<file path="src/rtl/round_key_store_pkg.sv">
// Shared AES key-schedule types: key-size encoding, round-key word and the
// last round-key index for each key size.
package round_key_store_pkg;

   typedef enum logic [1:0] {
      AES128  = 2'b00,
      AES192  = 2'b01,
      AES256  = 2'b10,
      ILLEGAL = 2'b11
   } key_type_e;

   typedef logic [127:0] round_key_t;

   localparam logic [3:0] LAST_IDX_128 = 4'd10;
   localparam logic [3:0] LAST_IDX_192 = 4'd12;
   localparam logic [3:0] LAST_IDX_256 = 4'd14;

   function automatic logic [3:0] last_idx(key_type_e kt);
      case (kt)
         AES128:  return LAST_IDX_128;
         AES192:  return LAST_IDX_192;
         default: return LAST_IDX_256;
      endcase
   endfunction

endpackage

</file>
<file path="src/rtl/round_key_store_if.sv">
// Round-key valid/ready stream from the key store to the cipher datapath.
interface round_key_store_if #(
   parameter int KEY_W = 128
);
   logic             rk_valid;
   logic             rk_ready;
   logic [KEY_W-1:0] rk_data;
   logic [3:0]       rk_round;
   logic             rk_last;

   modport master (output rk_valid, rk_data, rk_round, rk_last, input rk_ready);
   modport slave  (input rk_valid, rk_data, rk_round, rk_last, output rk_ready);
endinterface

</file>
<file path="src/rtl/round_key_store_rk_regfile.sv">
// Round-key storage: one write port, one registered read port whose output
// holds its value until the next read enable.
module rk_regfile #(
   parameter int KEY_W = 128,
   parameter int DEPTH = 15
) (
   input  logic             clk,
   input  logic             rst,
   input  logic             we,
   input  logic [3:0]       waddr,
   input  logic [KEY_W-1:0] wdata,
   input  logic             re,
   input  logic [3:0]       raddr,
   output logic [KEY_W-1:0] rdata
);

   logic [KEY_W-1:0] mem [DEPTH];

   // NOTE: storage has no reset; validity is tracked by the owner's mask, so
   // clearing 15x128 flops would only add reset fan-out.
   always_ff @(posedge clk) begin
      if (we) mem[waddr] <= wdata;
   end

   always_ff @(posedge clk or negedge rst) begin
      if (!rst)    rdata <= '0;
      else if (re) rdata <= mem[raddr];
   end

endmodule

</file>
<file path="src/rtl/round_key_store.sv">
// Captures the key-expansion write stream into a register file, checks the key
// set for completeness and serves it as an ascending or descending key sweep.
module round_key_store
   import round_key_store_pkg::*;
#(
   parameter int KEY_W  = 128,
   parameter int NUM_RK = 15
) (
   input  logic                    clk,
   input  logic                    rst,
   input  logic [1:0]              key_type,
   input  logic                    key_we,
   input  logic [3:0]              key_addr,
   input  logic [KEY_W-1:0]        key_out,
   input  logic                    key_loaded,
   input  logic                    rd_start,
   input  logic                    rd_decrypt,
   output logic                    keys_ready,
   output logic                    err,
   round_key_store_if.master       rk
);

   typedef enum logic [1:0] {IDLE, LOADING, READY, STREAM} rks_state_e;

   rks_state_e        state;
   key_type_e         type_q;
   key_type_e         in_type;
   key_type_e         eff_type;
   logic [NUM_RK-1:0] mask;
   logic [NUM_RK-1:0] mask_nxt;
   logic [NUM_RK-1:0] wr_bit;
   logic [NUM_RK-1:0] need;
   logic              dec_q;
   logic              load_start;
   logic              wr_en;
   logic              loaded_ok;
   logic              handshake;
   logic              rd_en;
   logic [3:0]        eff_last;
   logic [3:0]        cur_last;
   logic [3:0]        start_idx;
   logic [3:0]        nxt_idx;
   logic [3:0]        rd_addr;

   assign in_type = key_type_e'(key_type);

   // Any write outside LOADING starts a fresh load using the presented type.
   // NOTE: every always_comb output gets a default first so no path infers a latch.
   always_comb begin
      load_start = key_we && (state != LOADING);
      eff_type   = load_start ? in_type : type_q;
      eff_last   = last_idx(eff_type);
      wr_en      = key_we && (eff_type != ILLEGAL) && (key_addr <= eff_last);
      wr_bit     = wr_en ? (NUM_RK'(1) << key_addr) : '0;
      mask_nxt   = (load_start ? '0 : mask) | wr_bit;
      cur_last   = last_idx(type_q);
      need       = '0;
      for (int i = 0; i < NUM_RK; i++) need[i] = (i <= int'(cur_last));
      loaded_ok  = (mask_nxt & need) == need;
      handshake  = rk.rk_valid && rk.rk_ready;
      start_idx  = rd_decrypt ? cur_last : 4'd0;
      nxt_idx    = dec_q ? rk.rk_round - 4'd1 : rk.rk_round + 4'd1;
      rd_en      = 1'b0;
      rd_addr    = start_idx;
      if (!key_we) begin
         if (state == READY && rd_start) begin
            rd_en   = 1'b1;
            rd_addr = start_idx;
         end else if (state == STREAM && handshake && !rk.rk_last) begin
            rd_en   = 1'b1;
            rd_addr = nxt_idx;
         end
      end
   end

   rk_regfile #(.KEY_W(KEY_W), .DEPTH(NUM_RK)) u_rf (
      .clk   (clk),
      .rst   (rst),
      .we    (wr_en),
      .waddr (key_addr),
      .wdata (key_out),
      .re    (rd_en),
      .raddr (rd_addr),
      .rdata (rk.rk_data)
   );

   // NOTE: state registers use non-blocking assignments so every branch sees
   // the pre-edge values of state, mask and rk_round.
   always_ff @(posedge clk or negedge rst) begin
      if (!rst) begin
         state       <= IDLE;
         type_q      <= AES128;
         mask        <= '0;
         err         <= 1'b0;
         keys_ready  <= 1'b0;
         dec_q       <= 1'b0;
         rk.rk_valid <= 1'b0;
         rk.rk_round <= '0;
         rk.rk_last  <= 1'b0;
      end else if (load_start) begin
         // Rekeying aborts any sweep and drops the stored set.
         keys_ready  <= 1'b0;
         rk.rk_valid <= 1'b0;
         rk.rk_last  <= 1'b0;
         if (in_type == ILLEGAL) begin
            err   <= 1'b1;
            state <= IDLE;
         end else begin
            type_q <= in_type;
            mask   <= mask_nxt;
            err    <= !wr_en;
            state  <= LOADING;
         end
      end else begin
         case (state)
            LOADING: begin
               if (key_we) begin
                  mask <= mask_nxt;
                  if (!wr_en) err <= 1'b1;
               end
               if (key_loaded) begin
                  if (loaded_ok) begin
                     state      <= READY;
                     keys_ready <= 1'b1;
                  end else begin
                     err <= 1'b1;
                  end
               end
            end
            READY: begin
               if (rd_start) begin
                  state       <= STREAM;
                  keys_ready  <= 1'b0;
                  dec_q       <= rd_decrypt;
                  rk.rk_valid <= 1'b1;
                  rk.rk_round <= start_idx;
                  rk.rk_last  <= 1'b0;
               end
            end
            STREAM: begin
               if (handshake) begin
                  if (rk.rk_last) begin
                     state       <= READY;
                     keys_ready  <= 1'b1;
                     rk.rk_valid <= 1'b0;
                     rk.rk_last  <= 1'b0;
                  end else begin
                     rk.rk_round <= nxt_idx;
                     rk.rk_last  <= dec_q ? (nxt_idx == 4'd0) : (nxt_idx == cur_last);
                  end
               end
            end
            default: ;
         endcase
      end
   end

endmodule

</file>
<file path="src/flat_wrapper.sv">
// flat-port wrapper written by rule: the top's interface ports become plain ports
module round_key_store_flat import round_key_store_pkg::*;
#(
   parameter int KEY_W  = 128,
   parameter int NUM_RK = 15
)
  (clk, rst, key_type, key_we, key_addr, key_out, key_loaded, rd_start, rd_decrypt, keys_ready, err, rk_rk_valid, rk_rk_data, rk_rk_round, rk_rk_last, rk_rk_ready);
  round_key_store_if #(.KEY_W(KEY_W)) rk_i ();
  input  logic clk;
  input  logic rst;
  input  logic [1:0] key_type;
  input  logic key_we;
  input  logic [3:0] key_addr;
  input  logic [KEY_W-1:0] key_out;
  input  logic key_loaded;
  input  logic rd_start;
  input  logic rd_decrypt;
  output logic keys_ready;
  output logic err;
  output wire logic [$bits(rk_i.rk_valid)-1:0] rk_rk_valid;
  output wire logic [$bits(rk_i.rk_data)-1:0] rk_rk_data;
  output wire logic [$bits(rk_i.rk_round)-1:0] rk_rk_round;
  output wire logic [$bits(rk_i.rk_last)-1:0] rk_rk_last;
  input wire logic [$bits(rk_i.rk_ready)-1:0] rk_rk_ready;
  assign rk_rk_valid = rk_i.rk_valid;
  assign rk_rk_data = rk_i.rk_data;
  assign rk_rk_round = rk_i.rk_round;
  assign rk_rk_last = rk_i.rk_last;
  assign rk_i.rk_ready = rk_rk_ready;
  round_key_store #(.KEY_W(KEY_W), .NUM_RK(NUM_RK)) u_core (.clk(clk), .rst(rst), .key_type(key_type), .key_we(key_we), .key_addr(key_addr), .key_out(key_out), .key_loaded(key_loaded), .rd_start(rd_start), .rd_decrypt(rd_decrypt), .keys_ready(keys_ready), .err(err), .rk(rk_i));
endmodule
</file>
<file path="config.mk">
export PLATFORM = asap7
export DESIGN_NAME = round_key_store_flat
export DESIGN_NICKNAME = d
export VERILOG_FILES = /design/src/rtl/round_key_store_pkg.sv /design/src/rtl/round_key_store_if.sv /design/src/rtl/round_key_store_rk_regfile.sv /design/src/rtl/round_key_store.sv /design/src/flat_wrapper.sv
export SDC_FILE = /design/constraint.sdc
export NUM_CORES = 2
export LEC_CHECK = 0
export BUFFER_PORTS_ARGS = -buffer_cell BUFx2_ASAP7_75t_R
export CAP_MARGIN = 20
export CORE_MARGIN = 3
export CORE_UTILIZATION = 40
export CORNER = TC
export DETAILED_ROUTE_END_ITERATION = 12
export MAX_ROUTING_LAYER = M5
export PLACE_DENSITY = 0.68
export SLEW_MARGIN = 20
export SYNTH_ARGS = -nofsm -noshare
export SYNTH_HDL_FRONTEND = slang
export SYNTH_HIERARCHICAL = 1
export SYNTH_MINIMUM_KEEP_SIZE = 0
export SYNTH_SLANG_ARGS = --single-unit
</file>
<file path="constraint.sdc">
# times in ps, capacitances in fF
create_clock -name clk -period 420 [get_ports clk]
set_clock_uncertainty 10 [all_clocks]
set_input_delay 21 -clock clk [delete_from_list [all_inputs] [get_ports clk]]
set_output_delay 21 -clock clk [all_outputs]
set_load 2 [all_outputs]
</file>
[After elaboration in Yosys (flattened, before gate mapping)]
Memories as Yosys holds them, arrays and structs flattened. A register that Yosys moved wholly into a read port is not among the register bits.
Cells that the tools add are included.
Word-level totals
  flip-flop bits (word level): 28
  word-level logic and storage cells: 131
  memories kept: 1
  RAM bits: 1920
  bits in latches: 0
  input port bits: 141
  output and inout bits: 136
  bits in read-only memories: 0
Memory list
  u_core.u_rf.mem: words 15, width 128, rd ports 1, clocked after Yosys merged registers in 1, wr ports 1, RTL line round_key_store_rk_regfile.sv:17  | logic [KEY_W-1:0] mem [DEPTH];
Operators by class
  magnitude comparators: 15
  mux-type cells: 55
  equality and inequality tests: 19
  add/sub/neg operators: 2
  multiply operators: 0
  divide/modulo/power cells: 0
  reduce and logical (&&, ||, !) cells: 25
  shift operators: 1
  bitwise gates (word level): 4
Operator list (count)
  15-bit two-way mux: 6
  4-bit two-way mux: 8
  4-bit <= comparator (first input constant): 7
  1-bit two-way mux: 27
  3-bit by 4-bit <= comparator with 1-bit output (first input constant): 4
  15-bit AND: 1
  15-bit equality test: 1
  15-bit OR: 1
  1-bit by 4-bit << shifter with 15-bit output (first input constant): 1
  2-bit two-way mux: 7
  3-bit case mux with 2 select lines: 2
  3-bit by 1-bit inequality test with 1-bit output (second input constant): 3
  3-bit AND reduction: 3
  2-bit by 4-bit <= comparator with 1-bit output (first input constant): 2
  2-bit inequality test (second input constant): 4
  4-bit case mux with 2 select lines: 1
  1-bit logical AND: 7
  2-bit by 1-bit equality test with 1-bit output (second input constant): 3
  2-bit equality test (second input constant): 3
  3-bit by 2-bit inequality test with 1-bit output (second input constant): 2
  2-bit case mux with 3 select lines: 1
  6-bit AND reduction: 1
  2-bit nonzero test: 3
  5-bit AND reduction: 1
  16 further kinds: 22

[Logic depth before layout (Yosys ltp)]
  depth in word-level cells: 15
  gate-level depth with buffers: 14
  mapped depth without buffers: 11

[Cells and area by module]
The synthesis kept the hierarchy.
By module, submodules not included
  rk_regfile: area each 1331.533 um2, cells each 10300, instances 1, seq. area each 608.394 um2
  round_key_store: area each 29.699 um2, cells each 220, instances 1, seq. area each 10.614 um2

[Least setup slack after synthesis]
OpenSTA, ideal clock, no wires.
  kind: flip-flop to flip-flop
  from: register u_core.state[1]
  to: memory u_core.u_rf.mem[12][100]
  path buffers: 5
  clock period less this slack: 467.5 ps
  path slack: -47.5 ps
  data arrival time: 437.4 ps
  library setup time: 20.0 ps
  stages on the path, launching flop included: 14
  required time: 390.0 ps
  cell sequence: DFFASRHQNx1 > BUFx6f > AO21x1 > BUFx3 > OR3x1 > AO22x1 > AND3x2 > NOR2x1 > AND3x1 > AND3x1 > BUFx2 > BUFx3 > BUFx2 > AO21x1
Between the ends
  longest elaborated chain between the ends: 9
  elaborated cells between the ends (all ways): 12
  those cells by class: order compare (1); eq/ne (3); mux (4); reduce/logical (4)
RTL lines
  start, declared: RTL line round_key_store.sv:25  | rks_state_e state;
  start signal, assigned: RTL line round_key_store.sv:91  | state <= IDLE;
  start signal, assigned: RTL line round_key_store.sv:107  | state <= IDLE;
  start signal, assigned: RTL line round_key_store.sv:112  | state <= LOADING;
  2-bit by 1-bit inequality test with 1-bit output (*): RTL line round_key_store.sv:50  | load_start = key_we && (state != LOADING);
  1-bit logical AND (*): RTL line round_key_store.sv:50
  2-bit two-way mux (*): RTL line round_key_store.sv:51  | eff_type = load_start ? in_type : type_q;
  2-bit by 1-bit equality test with 1-bit output or 2-bit logical NOT (tied branches): RTL line round_key_store_pkg.sv:19  | case (kt)
  3-bit case mux with 2 select lines: RTL line round_key_store_pkg.sv:19
  4-bit <= comparator: RTL line round_key_store.sv:53  | wr_en = key_we && (eff_type != ILLEGAL) && (key_addr <= eff_last);
  1-bit logical AND (*): RTL line round_key_store.sv:53
  via u_core.wr_en: RTL line round_key_store.sv:35  | logic wr_en;
  1-bit two-way mux (*): RTL line round_key_store_rk_regfile.sv:22  | if (we) mem[waddr] <= wdata;
  1-bit two-way mux (implied by the code) (*): RTL line round_key_store_rk_regfile.sv:22
  end, declared: RTL line round_key_store_rk_regfile.sv:17
Mark *: on every way through the listed nets, which the timed path passes. The rest lies on a longest branch.

[Worst setup path in the final report]
  from: register u_core.state[0]
  to: register u_core.u_rf.rdata[79] (read register of u_core.u_rf.mem)
Between the ends
  longest elaborated chain between the ends: 6
  elaborated cells between the ends (all ways): 11
  those cells by class: eq/ne (2); mux (6); reduce/logical (3)
RTL lines
  2-bit equality test: RTL line round_key_store.sv:69  | end else if (state == STREAM && handshake && !rk.rk_last) begin
  1-bit logical AND (2 in series): RTL line round_key_store.sv:69
  4-bit two-way mux: RTL line round_key_store.sv:69
  4-bit two-way mux (*): RTL line round_key_store.sv:66  | if (state == READY && rd_start) begin
  4-bit two-way mux (*): RTL line round_key_store.sv:65  | if (!key_we) begin
  via u_core.rd_addr[1]: RTL line round_key_store.sv:43  | logic [3:0] rd_addr;
  end, declared: RTL line round_key_store_rk_regfile.sv:14  | output logic [KEY_W-1:0] rdata
Marked as above.
A chain may end at the register's enable or synchronous reset.

==> metrics.cfg <==
[timing]
fin_crit_ps = 490
post-route-period-util_pct = 117
setup_viol = 2041
tightestPinTransition_ps = 149
max_freq_mhz = 2040
drv_slew = 0
hold_viol_final = 0
setup_ws_ps = -69.7
maxSlewHeadroom_pct = 53.4
rsz0062_at_grt = true
holdWs_ps = 22.5

[clocking]
clkSlewWorstSetupHoldPaths_ps = 21
insertion_delay_ps = 114
cts_tree = built
numCtsBuffers = 108
cts.sinks = 2076
cts-htree-levels = 3
root_buffer = BUFx16f
clk_path_buf_depth = 3

[final_layout]
area_growth_pct = 20.5
layout.nets = 12000
final_util_pct = 48.5
layout.cells.non_filler = 12600
mostFrequentLayoutCells = 2243 x AO21x1, 1920 x DFFHQNx1, 1634 x NOR2x1, 1019 x BUFx2, 739 x INVx1
final_common_cell = AO21x1
drive_above_1_share_pct = 33.3
diodes = 0

[critical_path]
cp_cell_sequence = BUFx3, OR4x1, OR3x1, AND3x1, AO21x2, BUFx12f, BUFx12f, BUFx12f, BUFx12f, NAND2x1, OA211x2, OR3x1, OA21x2, AO21x2
cp-start-kind = flop
worst_setup_path_end_kind = flop
crit_arrival_ps = 567
crit_buf_inv = 5
path_depth = 14
cp_top_family = buffers and inverters
crit_end = u_core/u_rf/rdata[79]
r2r_slack_ps = -70
rr_startpoint = u_core/state[0]
required_ps = 498
r2r-end = u_core/u_rf/rdata[79]
rr_worst_depth = 14
path_max_fanout = 28
critPathMaxStageDelay_ps = 64
worst_path_most_repeated_cell = BUFx12f
slowest_stage = DFFASRHQNx1
startpoint = u_core/state[0]
criticalPathCategory = flop to flop

[power_and_ir_drop]
p_leak_nw = 1570
vdd_drop_max_v = 0.00831
totalPowerFinal_mw = 30.1
power.density_nw_per_um2 = 18400

[synthesis]
ys_ff_latch = 2076
ys.flop_type = DFFHQNx1
synth_area_um2 = 1360
yosysSeqAreaShare_pct = 45.5
synthCells = 10500
yosysWarnings = 34
synthArstFlopShare_pct = 7.51
synth.distinct_cells = 45
syn_avg_cell_area_um2 = 0.129

[flow_run]
cap_viol_max_count = 0

[detailed_routing]
drt_iter0_drc = 2857
drc = 0
drt-total-wl_um = 37800
num_vias = 99900
viasPerCell = 7.92
wl_per_cell_um = 2.99
dr.pass1.iters = 4
drtAntennaViolNets = 0

[die]
die_w_um = 64.3
start_util_pct = 40.2
dieArea_um2 = 4140
io_pins = 277
fp-row-count = 215
core_um2 = 3380
die_y_um = 64.3

[placement]
hpwl_um = 23300
globalplace.congestion = 0.626
port_buffers = 276
pre_cts_slack_ps = -55.7
place_inst = 11400

[status]
status = finished with violations
violations = setup timing

[global_route]
grt_max_degree = 44
grt_pass1_wl_um = 53900
grt_pass1_vias = 87900
track_usage_pct = 13.4
grt_overflow = 0

[hold_path]
hp-class = input pin to flop

[cell families (layout without fill, tap and decap cells)]
group           after synthesis  count (layout)  share of synthesized area (%)
compound gates             3607            3607                           26.3
simple gates               3121            3121                           20.1
flops                      2076            2076                           45.5
buf+inv                    1708            3002                           8.00
xor+xnor                      5               5                         0.0589
other cells                   2             156                        0.00643
fa+ha+maj                     1               1                         0.0150
[report_power, final]
part | internal [mW] | switching [mW]
sequential | 11.4 | 2.52
combinational | 6.45 | 4.30
clock | 3.27 | 2.15
total | 21.1 | 8.97
[stage by stage]
step           cell area [µm²]  TNS, ps
2_1_floorplan             1380   -47808
3_3_place_gp              1430   -63583
3_5_place_dp              1430   -66732
4_1_cts                   1620   -63894
5_1_grt                   1640   -95379
6_report                  1640   -85956
[layout make-up]
cell class / count / area, µm²
Clock inverter: 36 / 4.56
Fill cell: 15200 / 1740
Clock buffer: 170 / 60.7
Timing Repair Buffer: 2047 / 241
Timing Repair inverter: 3 / 0.758
Inverter: 746 / 33.5
Tie cell: 156 / 6.82
Tap cell: 647 / 18.9
Sequential cell: 2076 / 619
Multi-Input combinational cell: 6734 / 656
[layer usage]
metal / wire length [µm] / track usage (%)
M7: 0 / -
M6: 0 / -
M5: 782 / 1.53
M4: 4270 / 2.43
M3: 18200 / 21.2
M2: 14500 / 25.0
[how the worst min path moves through the flow]
stage                  from                       to  slack, ps  cells after the start
2_1_floorplan           rst             u_core/dec_q        -10                      0
3_3_place_gp            rst   u_core/u_rf/rdata[116]         36                      1
3_5_place_dp            rst   u_core/u_rf/rdata[116]         35                      1
4_1_cts        key_out[119]  u_core/u_rf/mem[3][119]       0.09                      7
5_1_grt         key_out[48]  u_core/u_rf/mem[13][48]         12                      6
6_report        key_out[89]   u_core/u_rf/mem[9][89]         23                      6
[Yosys cell counts (3+ instances only)]
| master | number | area [µm²] |
|---|---|---|
| AND2x2 | 258 | 22.6 |
| AND3x1 | 12 | 1.05 |
| AND4x1 | 6 | 0.612 |
| AO21x1 | 2246 | 196 |
| AO21x2 | 74 | 7.55 |
| AO221x1 | 58 | 8.46 |
| AO32x1 | 76 | 8.86 |
| AOI21x1 | 4 | 0.467 |
| AOI221x1 | 56 | 11.4 |
| BUFx12f | 7 | 1.84 |
| BUFx2 | 759 | 55.3 |
| BUFx3 | 152 | 13.3 |
| BUFx4 | 3 | 0.306 |
| BUFx4f | 24 | 2.80 |
| BUFx6f | 17 | 2.48 |
| DFFASRHQNx1 | 156 | 59.1 |
| DFFHQNx1 | 1920 | 560 |
| INVx1 | 741 | 32.4 |
| INVx4 | 3 | 0.262 |
| NAND2x1 | 603 | 52.8 |
| NOR2x1 | 1987 | 174 |
| OA211x2 | 590 | 68.8 |
| OA21x2 | 276 | 28.2 |
| OA33x2 | 55 | 8.02 |
| OAI21x1 | 160 | 18.7 |
| OAI22x1 | 8 | 1.17 |
| OR2x2 | 85 | 7.44 |
| OR3x1 | 156 | 13.6 |
| OR4x1 | 4 | 0.408 |
| XNOR2x2 | 5 | 0.802 |
[tightest hold or removal path, delay by kind of cell]
kind | cells | cell delay, ps
AO/OA/AOI/OAI | 1 | 30
buffers and inverters | 5 | 105
[sequential cells by signal, summed over array words and instances, names as in the netlist]
register	cells
u_core/dec_q	1
u_core/err	1
u_core/keys_ready	1
u_core/mask	15
u_core/rk.rk_last	1
u_core/rk.rk_round	4
u_core/rk.rk_valid	1
u_core/state	2
u_core/type_q	2
u_core/u_rf/mem	1920
u_core/u_rf/rdata	128
[what timing repair did]
item                                    4_1_cts  5_1_grt
setup buffers                                93       74
gates cloned                                132       28
endpoints found under the setup margin     2045     2045
endpoints found under the hold margin      2103        0
hold buffers                                735        0
pin swaps                                    28       20
Power figures use the tool's default switching activity.
